$ cat config.mk
export PLATFORM = asap7
export DESIGN_NAME = servo_motion_sequencer
export DESIGN_NICKNAME = d
export VERILOG_FILES = /design/src/rtl/servo_motion_sequencer_pkg.sv /design/src/rtl/servo_pwm_gen.sv /design/src/rtl/servo_motion_sequencer.sv
export SDC_FILE = /design/constraint.sdc
export NUM_CORES = 1
export LEC_CHECK = 0
export BUFFER_PORTS_ARGS = -buffer_cell BUFx2_ASAP7_75t_R
export CAP_MARGIN = 20
export CORE_MARGIN = 1
export CORE_UTILIZATION = 45
export CORNER = TC
export CTS_CLUSTER_SIZE = 40
export DETAILED_ROUTE_END_ITERATION = 8
export HOLD_SLACK_MARGIN = 8.0
export PLACE_DENSITY = 0.68
export SLEW_MARGIN = 15
export SYNTH_ARGS = -nofsm -noshare
export SYNTH_HDL_FRONTEND = slang
export SYNTH_HIERARCHICAL = 1
export SYNTH_MINIMUM_KEEP_SIZE = 0
export SYNTH_SLANG_ARGS = --single-unit
export TNS_END_PERCENT = 10
$ cat constraint.sdc
# times in ps, capacitances in fF
create_clock -name clk -period 1160 [get_ports clk]
set_input_delay 232 -clock clk [delete_from_list [all_inputs] [get_ports clk]]
set_output_delay 232 -clock clk [all_outputs]
set_load 2 [all_outputs]
$ cat src/rtl/servo_motion_sequencer_pkg.sv
// Shared definitions for the servo motion sequencer: PS/2 scan codes,
// decoder state encoding and active-key encoding. The display controller
// imports this package as well.
package servo_motion_sequencer_pkg;

  // Width of the frame counter and pulse arithmetic (room for 20 ms at 25 MHz).
  localparam int PULSE_W = 20;

  // PS/2 set-2 scan codes.
  localparam logic [7:0] SC_EXT   = 8'hE0;  // extended-code prefix
  localparam logic [7:0] SC_BRK   = 8'hF0;  // break (key release) prefix
  localparam logic [7:0] SC_A     = 8'h1C;  // 'A'  -> left
  localparam logic [7:0] SC_D     = 8'h23;  // 'D'  -> right
  localparam logic [7:0] SC_S     = 8'h1B;  // 'S'  -> centre
  localparam logic [7:0] SC_LEFT  = 8'h6B;  // extended arrow left
  localparam logic [7:0] SC_RIGHT = 8'h74;  // extended arrow right

  // Position targets.
  localparam logic [7:0] POS_MIN    = 8'd0;
  localparam logic [7:0] POS_MAX    = 8'd255;
  localparam logic [7:0] POS_CENTRE = 8'd128;

  typedef enum logic [1:0] {
    S_IDLE,
    S_EXT,
    S_BRK,
    S_EXT_BRK
  } dec_state_e;

  typedef enum logic [1:0] {
    KEY_NONE,
    KEY_LEFT,
    KEY_RIGHT
  } key_e;

  // Which steering key a code belongs to; ext says whether E0 preceded it.
  function automatic key_e key_of(input logic [7:0] code, input logic ext);
    if ((!ext && code == SC_A) || (ext && code == SC_LEFT)) return KEY_LEFT;
    if ((!ext && code == SC_D) || (ext && code == SC_RIGHT)) return KEY_RIGHT;
    return KEY_NONE;
  endfunction

  function automatic logic is_centre(input logic [7:0] code, input logic ext);
    return !ext && (code == SC_S);
  endfunction

endpackage

$ cat src/rtl/servo_pwm_gen.sv
// Servo frame generator: free-running frame counter, pulse-width register
// and comparator. The pulse width is only reloaded on the wrap cycle, so a
// frame never carries a runt or stretched pulse.
module servo_pwm_gen
  import servo_motion_sequencer_pkg::*;
#(
  parameter int                 PERIOD_CYC = 500_000,
  parameter logic [PULSE_W-1:0] INIT_PULSE = PULSE_W'(37_544)
) (
  input  logic               clk,
  input  logic               reset_i,
  input  logic               load_i,
  input  logic [PULSE_W-1:0] pulse_i,
  output logic               wrap_o,
  output logic               pwm_o
);

  logic [PULSE_W-1:0] cnt_q;
  logic [PULSE_W-1:0] pulse_q;
  logic               pwm_q;

  assign wrap_o = (cnt_q == PULSE_W'(PERIOD_CYC - 1));
  assign pwm_o  = pwm_q;

  // Frame counter, pulse register and registered (glitch-free) PWM output.
  always_ff @(posedge clk) begin
    // NOTE: registers take non-blocking assignments so every flop samples
    // pre-edge values, independent of statement order.
    if (reset_i) begin
      cnt_q   <= '0;
      pulse_q <= INIT_PULSE;
      pwm_q   <= 1'b0;
    end else begin
      cnt_q <= wrap_o ? '0 : cnt_q + PULSE_W'(1);
      if (load_i) pulse_q <= pulse_i;
      pwm_q <= (cnt_q < pulse_q);
    end
  end

endmodule

$ cat src/rtl/servo_motion_sequencer.sv
// Keyboard-driven servo sequencer: decodes PS/2 make/break sequences into a
// position target and slews the commanded position one unit per PWM frame.
module servo_motion_sequencer
  import servo_motion_sequencer_pkg::*;
#(
  parameter int CLK_HZ     = 25_000_000,
  parameter int PERIOD_CYC = 500_000,
  parameter int MIN_PULSE  = 25_000,
  parameter int STEP_CYC   = 98
) (
  input  logic       clk,
  input  logic       reset,
  input  logic [7:0] scan,
  input  logic       check,
  output logic       Servo_PWM,
  output logic [7:0] pos,
  output logic       busy
);

  localparam logic [PULSE_W-1:0] INIT_PULSE = PULSE_W'(MIN_PULSE + 128 * STEP_CYC);

  // Reject parameter sets whose widest pulse would not fit inside a frame.
  if (PERIOD_CYC > CLK_HZ || MIN_PULSE + 255 * STEP_CYC >= PERIOD_CYC ||
      PERIOD_CYC >= 2 ** PULSE_W) begin : g_bad_params
    $error("servo_motion_sequencer: inconsistent timing parameters");
  end

  dec_state_e         state_q, state_d;
  key_e               key_q, key_d;
  logic [7:0]         target_q, target_d;
  logic [7:0]         pos_q, pos_d;
  logic [PULSE_W-1:0] pulse_next;
  logic               wrap;
  logic               do_make, do_break, is_ext;
  key_e               code_key;

  // Scan-code decoder: prefix tracking plus the make/break command actions.
  always_comb begin
    // NOTE: every output gets a default before any branch, so no path can
    // leave a variable unassigned and infer a latch.
    state_d  = state_q;
    key_d    = key_q;
    target_d = target_q;
    do_make  = 1'b0;
    do_break = 1'b0;
    is_ext   = 1'b0;
    if (check) begin
      unique case (state_q)
        S_IDLE: begin
          if (scan == SC_EXT)      state_d = S_EXT;
          else if (scan == SC_BRK) state_d = S_BRK;
          else                     do_make = 1'b1;
        end
        S_EXT: begin
          if (scan == SC_BRK) state_d = S_EXT_BRK;
          else if (scan != SC_EXT) begin
            do_make = 1'b1;
            is_ext  = 1'b1;
            state_d = S_IDLE;
          end
        end
        S_BRK, S_EXT_BRK: begin
          if (scan != SC_BRK) begin
            do_break = 1'b1;
            is_ext   = (state_q == S_EXT_BRK);
            state_d  = S_IDLE;
          end
        end
      endcase
    end

    code_key = key_of(scan, is_ext);

    if (do_make) begin
      if (code_key == KEY_LEFT) begin
        target_d = POS_MIN;
        key_d    = KEY_LEFT;
      end else if (code_key == KEY_RIGHT) begin
        target_d = POS_MAX;
        key_d    = KEY_RIGHT;
      end else if (is_centre(scan, is_ext)) begin
        target_d = POS_CENTRE;
        key_d    = KEY_NONE;
      end
    end

    // Releasing the key that is currently steering stops where we are.
    if (do_break && code_key != KEY_NONE && code_key == key_q) begin
      target_d = pos_q;
      key_d    = KEY_NONE;
    end
  end

  // One position step per frame toward the target held before any command
  // arriving in the same cycle; the new pulse width follows the new position.
  always_comb begin
    pos_d = pos_q;
    if (wrap) begin
      if (pos_q < target_q)      pos_d = pos_q + 8'd1;
      else if (pos_q > target_q) pos_d = pos_q - 8'd1;
    end
    pulse_next = PULSE_W'(MIN_PULSE) + PULSE_W'(pos_d) * PULSE_W'(STEP_CYC);
  end

  // Decoder, active-key, target and position registers.
  always_ff @(posedge clk) begin
    if (reset) begin
      state_q  <= S_IDLE;
      key_q    <= KEY_NONE;
      target_q <= POS_CENTRE;
      pos_q    <= POS_CENTRE;
    end else begin
      state_q  <= state_d;
      key_q    <= key_d;
      target_q <= target_d;
      pos_q    <= pos_d;
    end
  end

  servo_pwm_gen #(
    .PERIOD_CYC(PERIOD_CYC),
    .INIT_PULSE(INIT_PULSE)
  ) u_pwm (
    .clk    (clk),
    .reset_i(reset),
    .load_i (wrap),
    .pulse_i(pulse_next),
    .wrap_o (wrap),
    .pwm_o  (Servo_PWM)
  );

  assign pos  = pos_q;
  assign busy = (pos_q != target_q);

endmodule
$ cat asap7_excerpts/config.mk
# From asap7/config.mk (excerpt)
# A value set with ?= is a default, which the design's own settings replace.
export DONT_USE_CELLS          = *x1p*_ASAP7* *xp*_ASAP7*
export DONT_USE_CELLS          += SDF* ICG*
export MIN_ROUTING_LAYER       ?= M2
export MIN_CLK_ROUTING_LAYER   ?= M4
export MAX_ROUTING_LAYER       ?= M7
$ cat asap7_excerpts/tech.lef
# From asap7/lef/asap7_tech_1x_201209.lef (excerpt)
LAYER M2
  TYPE ROUTING ;
  DIRECTION HORIZONTAL ;
  WIDTH 0.018 ;
  PITCH 0.045 0.036 ;
END M2
LAYER M3
  TYPE ROUTING ;
  DIRECTION VERTICAL ;
  PITCH 0.036 ;
  WIDTH 0.018 ;
END M3
LAYER M4
  TYPE ROUTING ;
  DIRECTION HORIZONTAL ;
  PITCH 0.048 ;
  WIDTH 0.024 ;
END M4
LAYER M5
  TYPE ROUTING ;
  DIRECTION VERTICAL ;
  PITCH 0.048 ;
  WIDTH 0.024 ;
END M5
LAYER M6
  TYPE ROUTING ;
  DIRECTION HORIZONTAL ;
  PITCH 0.064 ;
  WIDTH 0.032 ;
END M6
LAYER M7
  TYPE ROUTING ;
  DIRECTION VERTICAL ;
  PITCH 0.064 ;
  WIDTH 0.032 ;
  TYPE ROUTING ;
  DIRECTION VERTICAL ;
END M7
# From asap7/lef/asap7sc7p5t_28_R_1x_220121a.lef (excerpt)
SITE asap7sc7p5t
  CLASS CORE ;
  SIZE 0.054 BY 0.270 ;
END asap7sc7p5t
$ cat asap7_excerpts/setRC.tcl
# From asap7/setRC.tcl (excerpt)
# kohm/um and fF/um, for estimates until the routed wires are extracted.
set_layer_rc -layer M2 -resistance 4.62311E-02 -capacitance 1.84542E-01
set_layer_rc -layer M3 -resistance 3.63251E-02 -capacitance 1.53955E-01
set_layer_rc -layer M4 -resistance 2.03083E-02 -capacitance 1.89434E-01
set_layer_rc -layer M5 -resistance 1.93005E-02 -capacitance 1.71593E-01
set_layer_rc -layer M6 -resistance 1.18619E-02 -capacitance 1.76146E-01
set_layer_rc -layer M7 -resistance 1.25311E-02 -capacitance 1.47030E-01
set_wire_rc -signal -resistance 3.23151E-02 -capacitance 1.73323E-01
set_wire_rc -clock -resistance 5.13971E-02 -capacitance 1.44549E-01
$ cat asap7_excerpts/cells.lib
/* Parts of the Liberty data used for synthesis and timing (excerpt, values as in the source). It
   holds, for a selection of cell families, the type with the most instances after synthesis of run
   1. It also covers part of the worst setup path after layout of run 1. Delay tables are given for
   some arcs of that path, cut to the rows and columns near its slews and loads. Of an arc's
   conditions, only those that set its delay on the path are kept. Further tables are examples, with
   their first few index points only. Units and nominal conditions, the same in each file, are given
   once. Other cells, attributes and tables are omitted. */
/* asap7/lib/NLDM/asap7sc7p5t_INVBUF_RVT_TT_nldm_220122.lib.gz */
library (asap7sc7p5t_INVBUF_RVT_TT_nldm_211120) {
  delay_model : table_lookup;
  capacitive_load_unit (1,ff);
  leakage_power_unit : "1pW";
  time_unit : "1ps";
  voltage_unit : "1V";
  nom_temperature : 25;
  nom_voltage : 0.7;
  operating_conditions (PVT_0P7V_25C) {
    process : 1;
    temperature : 25;
    voltage : 0.7;
  }
  lu_table_template (delay_template_7x7_x1) {
    variable_1 : input_net_transition;
    variable_2 : total_output_net_capacitance;
  }
  cell (INVx1_ASAP7_75t_R) {
    area : 0.04374;
    leakage_power () {
      value : 51.1588;
    }
    pin (Y) {
      direction : output;
      function : "!A";
      timing () {
        related_pin : "A";
        timing_sense : negative_unate;
        timing_type : combinational;
        cell_fall (delay_template_7x7_x1) {
          index_1 ("40, 80");
          index_2 ("0.72, 1.44, 2.88, 5.76");
          values ( \
            "13.269, 17.8226, 24.5832, 35.049", \
            "17.3575, 23.7179, 33.1966, 47.1425" \
          );
        }
      }
    }
    pin (A) {
      direction : input;
      capacitance : 0.619928;
    }
  }
}
/* asap7/lib/NLDM/asap7sc7p5t_SEQ_RVT_TT_nldm_220123.lib */
library (asap7sc7p5t_SEQ_RVT_TT_nldm_220123) {
  power_lut_template (passive_power_template_7x1) {
    variable_1 : input_transition_time;
  }
  cell (DFFHQNx1_ASAP7_75t_R) {
    area : 0.2916;
    leakage_power () {
      value : 229.737;
    }
    pin (QN) {
      direction : output;
      function : "IQN";
    }
    pin (CLK) {
      direction : input;
      capacitance : 0.474736;
      internal_power () {
        when : "(!D * !QN)";
        fall_power (passive_power_template_7x1) {
          index_1 ("5, 10");
          values ( \
            "0.573837, 0.570405" \
          );
        }
      }
    }
    pin (D) {
      direction : input;
      capacitance : 0.558822;
    }
    ff (IQN,IQNN) {
      clocked_on : "CLK";
      next_state : "!D";
    }
  }
}
/* asap7/lib/NLDM/asap7sc7p5t_SIMPLE_RVT_TT_nldm_211120.lib.gz */
library (asap7sc7p5t_SIMPLE_RVT_TT_nldm_211120) {
  lu_table_template (delay_template_7x7_x1) {
    variable_1 : input_net_transition;
    variable_2 : total_output_net_capacitance;
  }
  cell (AND3x1_ASAP7_75t_R) {
    area : 0.08748;
    pin (Y) {
      direction : output;
      function : "(A * B * C)";
      timing () {
        related_pin : "C";
        timing_sense : positive_unate;
        timing_type : combinational;
        cell_rise (delay_template_7x7_x1) {
          index_1 ("10, 20, 40");
          index_2 ("0.72, 1.44");
          values ( \
            "24.2844, 28.0267", \
            "26.0358, 29.7683", \
            "28.9377, 32.7618" \
          );
        }
      }
    }
    pin (A) {
      direction : input;
      capacitance : 0.589755;
    }
    pin (B) {
      direction : input;
      capacitance : 0.553015;
    }
    pin (C) {
      direction : input;
      capacitance : 0.55229;
    }
  }
  cell (FAx1_ASAP7_75t_R) {
    area : 0.20412;
    pin (CON) {
      direction : output;
      function : "(!A * !B) + (!A * !CI) + (!B * !CI)";
    }
    pin (SN) {
      direction : output;
      function : "(A * B * !CI) + (A * !B * CI) + (!A * B * CI) + (!A * !B * !CI)";
      timing () {
        related_pin : "CON";
        timing_sense : negative_unate;
        timing_type : combinational_fall;
        when : "(A * B * !CI)";
        cell_fall (delay_template_7x7_x1) {
          index_1 ("80, 160");
          index_2 ("0.72, 1.44, 2.88");
          values ( \
            "23.8213, 30.5483, 41.0534", \
            "30.8099, 39.9598, 54.6252" \
          );
        }
      }
    }
    pin (A) {
      direction : input;
      capacitance : 1.82696;
    }
    pin (B) {
      direction : input;
      capacitance : 1.99671;
    }
    pin (CI) {
      direction : input;
      capacitance : 1.49446;
    }
  }
  cell (NAND2x1_ASAP7_75t_R) {
    area : 0.08748;
    leakage_power () {
      value : 91.2355;
    }
    pin (Y) {
      direction : output;
      function : "(!A) + (!B)";
    }
    pin (A) {
      direction : input;
      capacitance : 0.990183;
    }
    pin (B) {
      direction : input;
      capacitance : 0.990331;
    }
  }
  cell (NOR3x1_ASAP7_75t_R) {
    area : 0.16038;
    pin (Y) {
      direction : output;
      function : "(!A * !B * !C)";
      timing () {
        related_pin : "A";
        timing_sense : negative_unate;
        timing_type : combinational;
        cell_rise (delay_template_7x7_x1) {
          index_1 ("20, 40, 80");
          index_2 ("2.88, 5.76");
          values ( \
            "22.2232, 33.7218", \
            "27.8923, 39.7806", \
            "35.5228, 50.9771" \
          );
        }
      }
    }
    pin (A) {
      direction : input;
      capacitance : 1.31584;
    }
    pin (B) {
      direction : input;
      capacitance : 1.27821;
    }
    pin (C) {
      direction : input;
      capacitance : 1.2352;
    }
  }
}
## Cells and area after synthesis of run 1, for the excerpt's cell types

Cells by type:

| cell | number | area (um^2) |
|---|---|---|
| DFFHQNx1 | 61 | 17.788 |
| INVx1 | 47 | 2.056 |
| NAND2x1 | 44 | 3.849 |
| AND3x1 | 36 | 3.149 |
| NOR3x1 | 4 | 0.642 |
| FAx1 | 3 | 0.612 |
| other types (48) | 383 | 43.667 |
| total | 578 | 71.763 |

## Cell delays on the worst setup path of the routed design of run 1

Extracted parasitics: loads include the wires, and delays are computed at the effective capacitance, not at the whole load.

| start of the path | value |
|---|---|
| path kind | register -> register |
| clock arrival at the launching flip-flop | 61.7 ps |

Arcs:

| cell | timing arc | transitions | wire delay to the input (ps) | slew at the input (ps) | output load (fF) | cell delay (ps) | arrival at the output (ps) |
|---|---|---|---|---|---|---|---|
| DFFHQNx1 | CLK -> QN | rise -> fall | 0.0 | 20.4 | 3.71 | 67.5 | 129.2 |
| OR5x1 | C -> Y | fall -> fall | 0.2 | 41.5 | 4.98 | 70.6 | 199.9 |
| INVx1 | A -> Y | fall -> rise | 0.3 | 47.8 | 1.35 | 21.5 | 221.7 |
| AND3x1 | A -> Y | rise -> rise | 0.1 | 24.3 | 0.85 | 27.8 | 249.5 |
| AND5x1 | D -> Y | rise -> rise | 0.1 | 13.9 | 7.33 | 67.7 | 317.3 |
| INVx1 | A -> Y | rise -> fall | 1.5 | 75.6 | 2.56 | 30.1 | 348.8 |
| OR4x1 | D -> Y | fall -> fall | 0.2 | 35.0 | 2.08 | 49.0 | 398.0 |
| INVx1 | A -> Y | fall -> rise | 0.1 | 25.7 | 3.11 | 24.0 | 422.2 |
| NAND2x1 | B -> Y | rise -> fall | 0.2 | 32.9 | 2.19 | 18.5 | 440.8 |
| AOI21x1 | A2 -> Y | fall -> rise | 0.1 | 29.2 | 2.91 | 25.2 | 466.2 |
| OR2x2 | B -> Y | rise -> rise | 0.1 | 36.3 | 4.01 | 33.1 | 499.4 |
| OAI21x1 | A2 -> Y | rise -> fall | 0.4 | 22.7 | 2.84 | 18.2 | 518.0 |
| FAx1 | B -> CON | fall -> rise | 0.2 | 31.7 | 5.60 | 67.4 | 585.6 |
| FAx1 | CON -> SN | rise -> fall | 0.0 | 116.4 | 2.80 | 46.4 | 632.0 |
| XOR2x2 | A -> Y | fall -> fall | 0.3 | 85.7 | 2.20 | 50.2 | 682.5 |
| AND2x2 | B -> Y | fall -> fall | 0.1 | 16.6 | 1.52 | 23.3 | 705.9 |
| FAx1 | CI -> CON | fall -> rise | 0.1 | 11.4 | 2.99 | 38.6 | 744.6 |
| AO31x2 | B -> Y | rise -> rise | 0.2 | 71.5 | 1.46 | 41.7 | 786.5 |
| AND3x1 | C -> Y | rise -> rise | 0.1 | 15.6 | 1.18 | 27.6 | 814.3 |
| AOI221x1 | C -> Y | rise -> fall | 0.1 | 16.8 | 0.67 | 13.6 | 828.1 |
| AO33x2 | B1 -> Y | fall -> fall | 0.1 | 27.4 | 1.68 | 45.2 | 873.3 |
| XNOR2x1 | B -> Y | fall -> fall | 0.2 | 16.2 | 3.04 | 28.6 | 902.0 |
| NOR3x1 | A -> Y | fall -> rise | 0.2 | 26.5 | 3.69 | 27.2 | 929.5 |
| XNOR2x1 | A -> Y | rise -> rise | 0.3 | 42.0 | 0.56 | 28.6 | 958.4 |
| OA211x2 | A2 -> Y | rise -> rise | 0.0 | 20.0 | 0.61 | 27.6 | 986.0 |

| at the end point | value |
|---|---|
| arrival time | 986.0 ps |
| data required time | 1210.1 ps |
| slack | 224.0 ps |

==> results.json, run 1 <==
{
  "period_share_pct": 80.7,
  "synth_cells": 578,
  "first_pass_iters": 4,
  "hold_end": "state_q[1]",
  "m2Wirelength_um": 525,
  "drive_above_1_share_pct": 34.7,
  "die_w_um": 14.6,
  "synthDistinctLibCells": 54,
  "power_density_nw_per_um2": 1440,
  "ys.warnings.count": 33,
  "start_kind": "flip-flop",
  "post_synth.cell_area_avg_um2": 0.124,
  "status": "completed",
  "async_reset_ff_share_pct": 0,
  "vias": 5190,
  "insertion_delay_ps": 62,
  "cts-htree-levels": 3,
  "grt_max_degree": 41,
  "dp.cells": 673,
  "worst_pin_slew_ps": 147,
  "die_area_um2": 214,
  "fillers": 798,
  "final_max_slew_viol_count": 0,
  "cts_setup_buffers": 0,
  "via_per_inst": 7.54,
  "path_clk_slew_ps": 21,
  "grt_pass1_wl_mm": 2.22,
  "ys_ff_latch": 61,
  "track_usage_pct": 7.94,
  "num_io_pins": 21,
  "clockBufferDepth": 2,
  "cap_violations": 0,
  "drc_errors": 0,
  "cp_data_required_time_ps": 1210,
  "finClkSkew_ps": 3.72,
  "dp_hpwl_mm": 1.08,
  "clock_sinks": 61,
  "cp-end-kind": "flip-flop",
  "r2r-start": "u_pwm/cnt_q[4]",
  "cts_root_buf": "BUFx4",
  "r2r_slack_ps": 224,
  "fmax_ghz": 1.07,
  "seq_area_frac_synth_pct": 24.8,
  "rsz0062_at_grt": "false",
  "hp-class": "flip-flop to flip-flop",
  "die_h_um": 14.6,
  "gp_congestion": 0.615,
  "finalNonFillerCells": 688,
  "relSlewSlack_pct": 54.0,
  "ctsHoldBuffers": 0,
  "wl_per_cell_um": 1.98,
  "rr_endpoint": "u_pwm/pulse_q[13]",
  "initial_core_util_pct": 45.9,
  "cp_max_fo": 9,
  "wl_m3_um": 710,
  "hp-start": "state_q[1]",
  "finalSetupTns_ps": 0,
  "drt_wl_total_mm": 1.36,
  "grt_pass1_vias": 4742,
  "ys.flop_type": "DFFHQNx1",
  "cts_resized": 0,
  "fin_crit_ps": 936,
  "num_antenna_cells": 0,
  "ir_worst_vdd_v": 0.000479,
  "drt_iter0_markers": 135,
  "crit_type": "flip-flop to flip-flop",
  "setup_viol": 0,
  "syn_area_um2": 71.8,
  "dr_wl_m4_um": 104,
  "register_area_um2": 17.8,
  "tritoncts": "done",
  "final_nets": 606,
  "worstPathArrival_ps": 986,
  "portBuffers": 20,
  "hold_depth": 1,
  "cts_made_buffers": 9,
  "grt_overflow": 0,
  "ant_nets": 0,
  "final-hold-violation-count": 0,
  "core.rowCount": 46,
  "ff2ff_path_depth": 23,
  "area_growth_pct": 5.24,
  "core_area_um2": 156,
  "p_leak_nw": 79.6,
  "multi_input_area_um2": 49.0
}
## synth_stat cells, types with 2 or more instances
library cell   n  share of area, %
AND3x2         2              0.28
AND2x2        37               4.5
OR3x1         34               4.1
AOI221x1       3              0.85
MAJx2          5              0.91
NAND3x1        3              0.67
OAI21x1       11               1.8
FAx1           3              0.85
XNOR2x2       25               5.6
AOI21x1       12               2.0
BUFx3          2              0.24
INVx2          7              0.57
NAND2x1       44               5.4
XNOR2x1        7               1.7
AO22x1         7               1.3
XOR2x1         2              0.49
INVx1         47               2.9
AND5x1         4              0.65
OR2x2         19               2.3
DFFHQNx1      61                25
BUFx2         13               1.3
AO211x2        4               1.3
AND2x4         2              0.41
BUFx6f         6               1.2
AOI22x1        5               1.0
NOR2x1        19               2.3
AO21x1        34               4.1
OA222x2        3              0.73
OR5x1          4              0.65
OA211x2       24               3.9
AOI211x1       7               1.7
AND4x1        15               2.1
OR4x1         12               1.7
XOR2x2        13               2.9
INVx3          2              0.20
OA21x2        17               2.4
AND3x1        36               4.4
AO32x1         3              0.49
OAI22x1        3              0.61
AO221x1        4              0.81
NOR3x1         4              0.89
## layout make-up
| cell class | count | area share, % |
|---|---|---|
| Clock inverter | 3 | 0.328 |
| Tap cell | 92 | 3.55 |
| Timing Repair Buffer | 21 | 2.05 |
| Inverter | 58 | 3.71 |
| Tie cell | 5 | 0.290 |
| Multi-Input combinational cell | 436 | 64.9 |
| Sequential cell | 61 | 23.6 |
| Clock buffer | 12 | 1.62 |
## cells by family after synthesis
kind of cell | share of synthesized area, %
XOR/XNOR | 10.7
AO/OA/AOI/OAI | 24.8
AND/OR/NAND/NOR | 31.0
buffers and inverters | 6.85
flip-flops | 24.8
adder cells (fa/ha/maj) | 1.77
other | 0.0610
## where the power goes
group / total, mW / internal [mW] / switching, mW
sequential: 0.0627 / 0.0623 / 0.000381
clock: 0.0417 / 0.0191 / 0.0226
combinational: 0.00456 / 0.00167 / 0.00283
## worst max-delay path: stages, from the launching register on
cell,delay (ps)
DFFHQNx1,68
OR5x1,71
INVx1,21
AND3x1,28
AND5x1,68
INVx1,30
OR4x1,49
INVx1,24
NAND2x1,18
AOI21x1,25
OR2x2,33
OAI21x1,18
FAx1,114
XOR2x2,50
AND2x2,23
FAx1,39
AO31x2,42
AND3x1,28
AOI221x1,14
AO33x2,45
XNOR2x1,29
NOR3x1,27
XNOR2x1,29
OA211x2,28
## per-stage QoR
stage | hold slack (ps) | area, um2 | power (mW) | utilization [%] | setup WS [ps]
after floorplan | 64.6 | 71.9 | 0.0685 | - | 307
after global placement | 67.3 | 74.1 | 0.0697 | 47.4 | 246
after detailed placement | 68.1 | 74.1 | 0.0698 | 47.4 | 226
after CTS | 68.6 | 75.5 | 0.110 | 48.3 | 227
after global routing | 71.7 | 75.5 | 0.112 | 48.3 | 195
final | 69.4 | 75.5 | 0.109 | 48.3 | 224
## registers in the layout (all words and copies together) (netlist names)
name,count
state_q,2
u_pwm/cnt_q,20
u_pwm/pwm_o,1
u_pwm/pulse_q,20
target_q,8
pos,8
key_q,2
## layout by cell type (no fill, tap or decap), types with 9 or more instances in the layout
cell type,netlist,final
AOI21x1,12,12
OAI21x1,11,11
AND3x1,36,36
AO21x1,34,34
BUFx4,0,9
OA21x2,17,17
OA211x2,24,24
INVx1,47,47
DFFHQNx1,61,61
AND2x2,37,37
XOR2x2,13,13
XNOR2x2,25,25
OR2x2,19,19
BUFx2,13,21
AND4x1,15,15
NAND2x1,44,44
NOR2x1,19,19
OR4x1,12,12
OR3x1,34,34
## metal layers
layer,share of wire (%),GRT usage [%]
M4,7.6,2.27
M2,38,17.7
M5,1.8,1.57
M3,52,16.8
M7,0,0
M6,0,0
## how the worst max path moves through the flow
stage | from | endpoint | depth (start not counted)
2_1_floorplan | u_pwm/cnt_q[0] | u_pwm/pulse_q[13] | 24
3_3_place_gp | u_pwm/cnt_q[0] | u_pwm/pulse_q[13] | 22
3_5_place_dp | u_pwm/cnt_q[0] | u_pwm/pulse_q[13] | 23
4_1_cts | u_pwm/cnt_q[0] | u_pwm/pulse_q[13] | 23
5_1_grt | u_pwm/cnt_q[0] | u_pwm/pulse_q[13] | 23
6_report | u_pwm/cnt_q[4] | u_pwm/pulse_q[13] | 23
Note: power is estimated with default switching activity, not from simulation.
==> run 2, diff against run 1 <==
PLACE_DENSITY = 0.71   (was 0.68)
clock period = 830 ps   (was 1160 ps; I/O delays follow)
==> run 2 against run 1 <==
Setup slack got worse by 200 ps. Combinational power grew 54%. Register-to-register slack lost 200 ps. Utilization grew 1.9 points. Hold slack gained 0.95 ps. Largest power group unchanged.
==> results.json, run 2 (synthesis results as in run 1) <==
{
  "hp-start": "u_pwm/cnt_q[17]",
  "clockBufferDepth": 2,
  "cp-end-kind": "flip-flop",
  "core_area_um2": 156,
  "worst_pin_slew_ps": 149,
  "fmax_ghz": 1.24,
  "max_stage_delay_ps": 60,
  "drt_iter0_markers": 161,
  "portBuffers": 20,
  "cts-htree-levels": 3,
  "rr_endpoint": "u_pwm/pulse_q[13]",
  "core.rowCount": 46,
  "setup_viol": 0,
  "relSlewSlack_pct": 53.5,
  "reg_top3": "u_pwm/cnt_q: 20 flops, u_pwm/pulse_q: 20 flops",
  "critPathBufInv": 2,
  "crit_type": "flip-flop to flip-flop",
  "fin_hold_ws_ps": 70.4,
  "drive_above_1_share_pct": 38.2,
  "final_nets": 632,
  "gp_congestion": 0.573,
  "cp_max_fo": 8,
  "start_kind": "flip-flop",
  "cp_data_required_time_ps": 880,
  "power_uw": 163,
  "ant_nets": 0,
  "fin_crit_ps": 807,
  "cts_made_buffers": 9,
  "fillers": 801,
  "ff2ff_path_depth": 22,
  "ir_worst_vdd_v": 0.000807,
  "hold_depth": 2,
  "worstPathArrival_ps": 856,
  "grt_pass1_wl_mm": 2.24,
  "wl_per_cell_um": 1.94,
  "hold_end": "u_pwm/cnt_q[18]",
  "num_io_pins": 21,
  "multi_input_area_um2": 49.3,
  "drc_errors": 0,
  "final-hold-violation-count": 0,
  "crit_chain": "OR5x1 -> INVx1 -> AND3x1 -> AND5x2 -> AND3x1 -> OA21x2 -> AND5x2 -> AND3x1 -> OA21x2 -> INVx3 -> FAx1 -> XOR2x2 -> AND2x2 -> FAx1 -> AO31x2 -> AND3x1 -> AOI221x1 -> AO33x2 -> XNOR2x1 -> NOR3x1 -> XNOR2x1 -> OA211x2",
  "dp.cells": 691,
  "r2r-start": "u_pwm/cnt_q[1]",
  "rsz0062_at_grt": "false",
  "r2r_slack_ps": 23,
  "grt_pass1_vias": 4865,
  "status": "completed",
  "path_clk_slew_ps": 20,
  "finalNonFillerCells": 715,
  "insertion_delay_ps": 63,
  "die_area_um2": 214,
  "ctsHoldBuffers": 0,
  "vias": 5309,
  "cap_violations": 0,
  "grt_max_degree": 31,
  "critPathTopFamily": "simple AND/OR/NAND/NOR gates",
  "finClkSkew_ps": 4.38,
  "power_density_nw_per_um2": 2070,
  "cts_root_buf": "BUFx4",
  "area_growth_pct": 9.28,
  "track_usage_pct": 8.05,
  "slowest_stage": "FAx1",
  "final_max_slew_viol_count": 0,
  "final_cell_mix": "DFFHQNx1, INVx1, NAND2x1",
  "period_share_pct": 97.2,
  "die_h_um": 14.6,
  "cp_common_cell": "AND3x1",
  "via_per_inst": 7.43,
  "clock_sinks": 61,
  "drt_wl_total_mm": 1.39,
  "dp_hpwl_mm": 1.09,
  "die_w_um": 14.6,
  "tritoncts": "done",
  "finalSetupTns_ps": 0,
  "fin_ws_ps": 23.4,
  "register_area_um2": 17.8,
  "hp-class": "flip-flop to flip-flop",
  "post-place-ws_ps": 5.27,
  "num_antenna_cells": 0,
  "first_pass_iters": 4,
  "initial_core_util_pct": 45.9,
  "mostFrequentLayoutCell": "DFFHQNx1",
  "grt_overflow": 0,
  "p_leak_nw": 85.6
}
run 2: final cells by class:
class | instances | area share [%]
Sequential cell | 61 | 22.7
Clock inverter | 2 | 0.186
Clock buffer | 14 | 2.08
Timing Repair Buffer | 47 | 4.87
Inverter | 58 | 3.61
Multi-Input combinational cell | 436 | 62.9
Tap cell | 92 | 3.42
Tie cell | 5 | 0.279
run 2: worst max-delay path by stage:
stage	startpoint	endpoint	slack, ps	depth (start not counted)
final	u_pwm/cnt_q[1]	u_pwm/pulse_q[13]	23	22
after global routing	u_pwm/cnt_q[1]	u_pwm/pulse_q[13]	0.4	22
after CTS	u_pwm/cnt_q[1]	u_pwm/pulse_q[13]	6	23
after detailed placement	u_pwm/cnt_q[1]	u_pwm/pulse_q[13]	5	23
after global placement	u_pwm/cnt_q[1]	u_pwm/pulse_q[13]	20	23
after floorplan	u_pwm/cnt_q[4]	u_pwm/pulse_q[13]	2	23
run 2: worst register-to-register path, stage by stage, from the launching register on:
cell and delay, ps:
DFFHQNx1 59, OR5x1 54, INVx1 15, AND3x1 28, AND5x2 42, AND3x1 29
OA21x2 33, AND5x2 52, AND3x1 29, OA21x2 36, INVx3 18, FAx1 61
XOR2x2 40, AND2x2 23, FAx1 36, AO31x2 40, AND3x1 28, AOI221x1 13
AO33x2 45, XNOR2x1 29, NOR3x1 28, XNOR2x1 29, OA211x2 28
run 2: power breakdown:
part / total [mW] / internal, mW / switching, mW
registers: 0.0875 / 0.0871 / 0.000435
logic: 0.00702 / 0.00277 / 0.00418
clock network: 0.0681 / 0.0359 / 0.0322
total: 0.163 / 0.126 / 0.0368
run 2: what timing repair did:
item | in CTS | in global routing
setup buffers | 0 | 8
gates resized for setup | 0 | 2
setup endpoints to repair | 0 | 4
run 2: per-stage QoR:
step	util, %	cell area (um2)
floorplan	-	72.2
global placement	48.6	75.9
detailed placement	48.6	75.9
CTS	49.7	77.7
global route	50.2	78.4
finish	50.2	78.4
run 2: per-layer routing:
metal  track usage [%]  wire length, um  vias to the layer above
M7                   0                0                        -
M3                17.5              739                      262
M4                2.31              106                       29
M2                17.5              515                     2903
M5                1.49               26                        0
M6                   0                0                        0
M1                   -                -                     2115
==> run 3, diff against run 2 <==
SYNTH_HIERARCHICAL = default   (was 1)
SYNTH_MINIMUM_KEEP_SIZE = default   (was 0)
==> run 3 against run 2 <==
Count of clock-buffer cells in the layout shrank 9. Sequential power shrank 8.3%. Clock skew grew 0.064 ps. Largest cell class unchanged. Setup slack gained 68 ps. Final area shrank 16%.
==> results.json, run 3 <==
{
  "p_leak_nw": 68.0,
  "num_antenna_cells": 0,
  "r2r-start": "u_pwm.cnt_q[1]",
  "clockBufferDepth": 2,
  "ys_ff_latch": 56,
  "slowest_stage": "DFFHQNx1",
  "top_register": "u_pwm.cnt_q",
  "fin_crit_ps": 739,
  "seq_area_frac_synth_pct": 25.9,
  "initial_core_util_pct": 46.1,
  "rr_endpoint": "u_pwm.pulse_q[13]",
  "via_per_inst": 7.29,
  "status": "completed",
  "share_seq_of_total_power_pct": 63.1,
  "max_stage_delay_ps": 71,
  "final_max_slew_viol_count": 0,
  "drt_wl_total_mm": 1.15,
  "pwr-share-clk_pct": 32.1,
  "clock_sinks": 56,
  "worstPathArrival_ps": 789,
  "cp-end-kind": "flip-flop",
  "cts_root_buf": "BUFx4",
  "relSlewSlack_pct": 45.9,
  "cp_data_required_time_ps": 880,
  "reg_top3": "u_pwm.cnt_q: 20 flops, u_pwm.pulse_q: 15 flops",
  "rsz0062_at_grt": "false",
  "die_h_um": 13.8,
  "largest_reg_flops": 20,
  "cts_resized": 0,
  "setup_viol": 0,
  "crit_type": "flip-flop to flip-flop",
  "start_kind": "flip-flop",
  "synth_top_area_cell": "DFFHQNx1",
  "ys.warnings.count": 1,
  "final_cell_mix": "DFFHQNx1, NAND2x1, INVx1",
  "crit_chain": "OR3x1 -> OR3x1 -> NOR3x1 -> AND5x1 -> NOR3x1 -> NOR2x2 -> XNOR2x2 -> OR4x1 -> FAx1 -> FAx1 -> INVx1 -> MAJx2 -> AO32x1 -> XNOR2x2 -> NAND3x2 -> XNOR2x1 -> OA211x2",
  "core_area_um2": 137,
  "final_nets": 525,
  "power_uw": 127,
  "syn_area_um2": 63.1,
  "first_pass_iters": 4,
  "cts_made_buffers": 5,
  "async_reset_ff_share_pct": 0,
  "synth.top_cells.by_area": "DFFHQNx1, XNOR2x2, NAND2x1",
  "cts-htree-levels": 2,
  "synthDistinctLibCells": 55,
  "r2r_slack_ps": 91,
  "mostFrequentLayoutCell": "DFFHQNx1",
  "fmax_ghz": 1.35,
  "finalSetupTns_ps": 0,
  "ctsHoldBuffers": 0,
  "crit_path_end": "u_pwm.pulse_q[13]",
  "insertion_delay_ps": 62,
  "post_synth.cell_area_avg_um2": 0.125,
  "drc_errors": 0,
  "ant_nets": 0,
  "yosys.cell_count.top_type": "DFFHQNx1",
  "num_io_pins": 21,
  "fin_ws_ps": 91.2,
  "p_int_uw": 95.0,
  "cp_max_fo": 14,
  "grt_pass1_wl_mm": 1.90,
  "power_frac_comb_pct": 4.8,
  "finClkSkew_ps": 4.45,
  "synth_cells": 504,
  "ir_worst_vdd_v": 0.000661,
  "worst_pin_slew_ps": 173,
  "post-place-ws_ps": 93.7,
  "grt_max_degree": 23,
  "swShare_pct": 25.2,
  "die_w_um": 13.8,
  "power_density_nw_per_um2": 1930,
  "track_usage_pct": 7.41,
  "core.rowCount": 43,
  "wl_per_cell_um": 1.91,
  "vias": 4365,
  "cts_setup_buffers": 0,
  "drt_iter0_markers": 119,
  "gp_congestion": 0.547,
  "tritoncts": "done",
  "final-hold-violation-count": 0,
  "hp-class": "flip-flop to flip-flop",
  "ff2ff_path_depth": 17,
  "period_share_pct": 89.0,
  "synth_top_area_share_pct": 25.9,
  "crit_path_start": "u_pwm.cnt_q[1]",
  "ys.flop_type": "DFFHQNx1",
  "path_clk_slew_ps": 33,
  "portBuffers": 20,
  "cap_violations": 0,
  "grt_overflow": 0,
  "synthTopCellsByCount": "DFFHQNx1, NAND2x1, INVx1",
  "p_switching_uw": 32.1,
  "die_area_um2": 192,
  "grt_pass1_vias": 4151,
  "synth_fp_nets": 517,
  "dp_hpwl_um": 891,
  "drive_above_1_share_pct": 33.3,
  "area_growth_pct": 4.51
}
[run 3: cell types whose count changed in the layout (fill, tap and decap cells not counted), moves of 5 or more]
cell and change:
MAJx2 +7, BUFx3 -27, TIELOx1 -5, OR4x1 -5, AOI22x1 -5, XNOR2x2 +7
AND2x2 -17, XOR2x2 -9, AND4x1 -8, OA211x2 -8, INVx2 -7, OR2x2 -8
[run 3: through the flow]
stage	instances	instance area [um2]	util, %	hold WS (ps)
after floorplan	504	63.1	-	53.0
after global placement	591	64.9	47.5	59.3
after detailed placement	591	64.9	47.5	59.4
after CTS	599	65.9	48.2	58.7
after global routing	599	65.9	48.2	58.7
final	599	65.9	48.2	57.7
[run 3: worst max-delay path, delay by kind of cell, from the launching register on]
| kind | cells | cell delay, ps |
|---|---|---|
| simple gates | 8 | 366 |
| buf+inv | 1 | 16 |
| xor+xnor | 3 | 119 |
| fa+ha+maj | 3 | 97 |
| compound gates | 2 | 52 |
| flops | 1 | 71 |
[run 3: worst min path at each step]
stage                     start               end  cells after the start
6_report       u_pwm.pulse_q[6]  u_pwm.pulse_q[6]                      1
2_1_floorplan  u_pwm.pulse_q[6]  u_pwm.pulse_q[6]                      1
3_5_place_dp   u_pwm.pulse_q[6]  u_pwm.pulse_q[6]                      1
5_1_grt        u_pwm.pulse_q[6]  u_pwm.pulse_q[6]                      1
3_3_place_gp   u_pwm.pulse_q[6]  u_pwm.pulse_q[6]                      1
4_1_cts        u_pwm.pulse_q[6]  u_pwm.pulse_q[6]                      1
[run 3: cells by family after synthesis]
logic type,Yosys count,share of synthesized area [%]
compound gates,119,21.8
simple gates,210,32.1
buf+inv,65,6.77
fa+ha+maj,14,3.14
xor+xnor,40,10.3
flops,56,25.9
[run 3: area by class of cell]
cell class / count / area, um2
timing repair buffer: 20 / 1.46
inverter: 46 / 2.17
sequential: 56 / 16.3
clock inverter: 3 / 0.467
fill: 695 / 70.8
tap: 86 / 2.51
multi-input combinational: 383 / 42.5
clock buffer: 5 / 0.510
[run 3: power by group through the flow]
| stage | combinational [mW] | sequential (mW) | clock, mW |
|---|---|---|---|
| 2_1_floorplan | 0.00451 | 0.0837 | 0 |
| 3_3_place_gp | 0.00612 | 0.0837 | 0 |
| 3_5_place_dp | 0.00618 | 0.0837 | 0 |
| 4_1_cts | 0.00619 | 0.0802 | 0.0413 |
| 5_1_grt | 0.00648 | 0.0802 | 0.0437 |
| 6_report | 0.00615 | 0.0802 | 0.0408 |
[run 3: metal layers]
metal / up-vias / routed length (um) / GRT usage (%)
M1: 1796 / - / -
M2: 2392 / 467 / 16.5
M3: 155 / 593 / 15.7
M4: 22 / 59 / 1.69
M5: 0 / 26 / 1.94
M6: 0 / 0 / 0
M7: - / 0 / 0
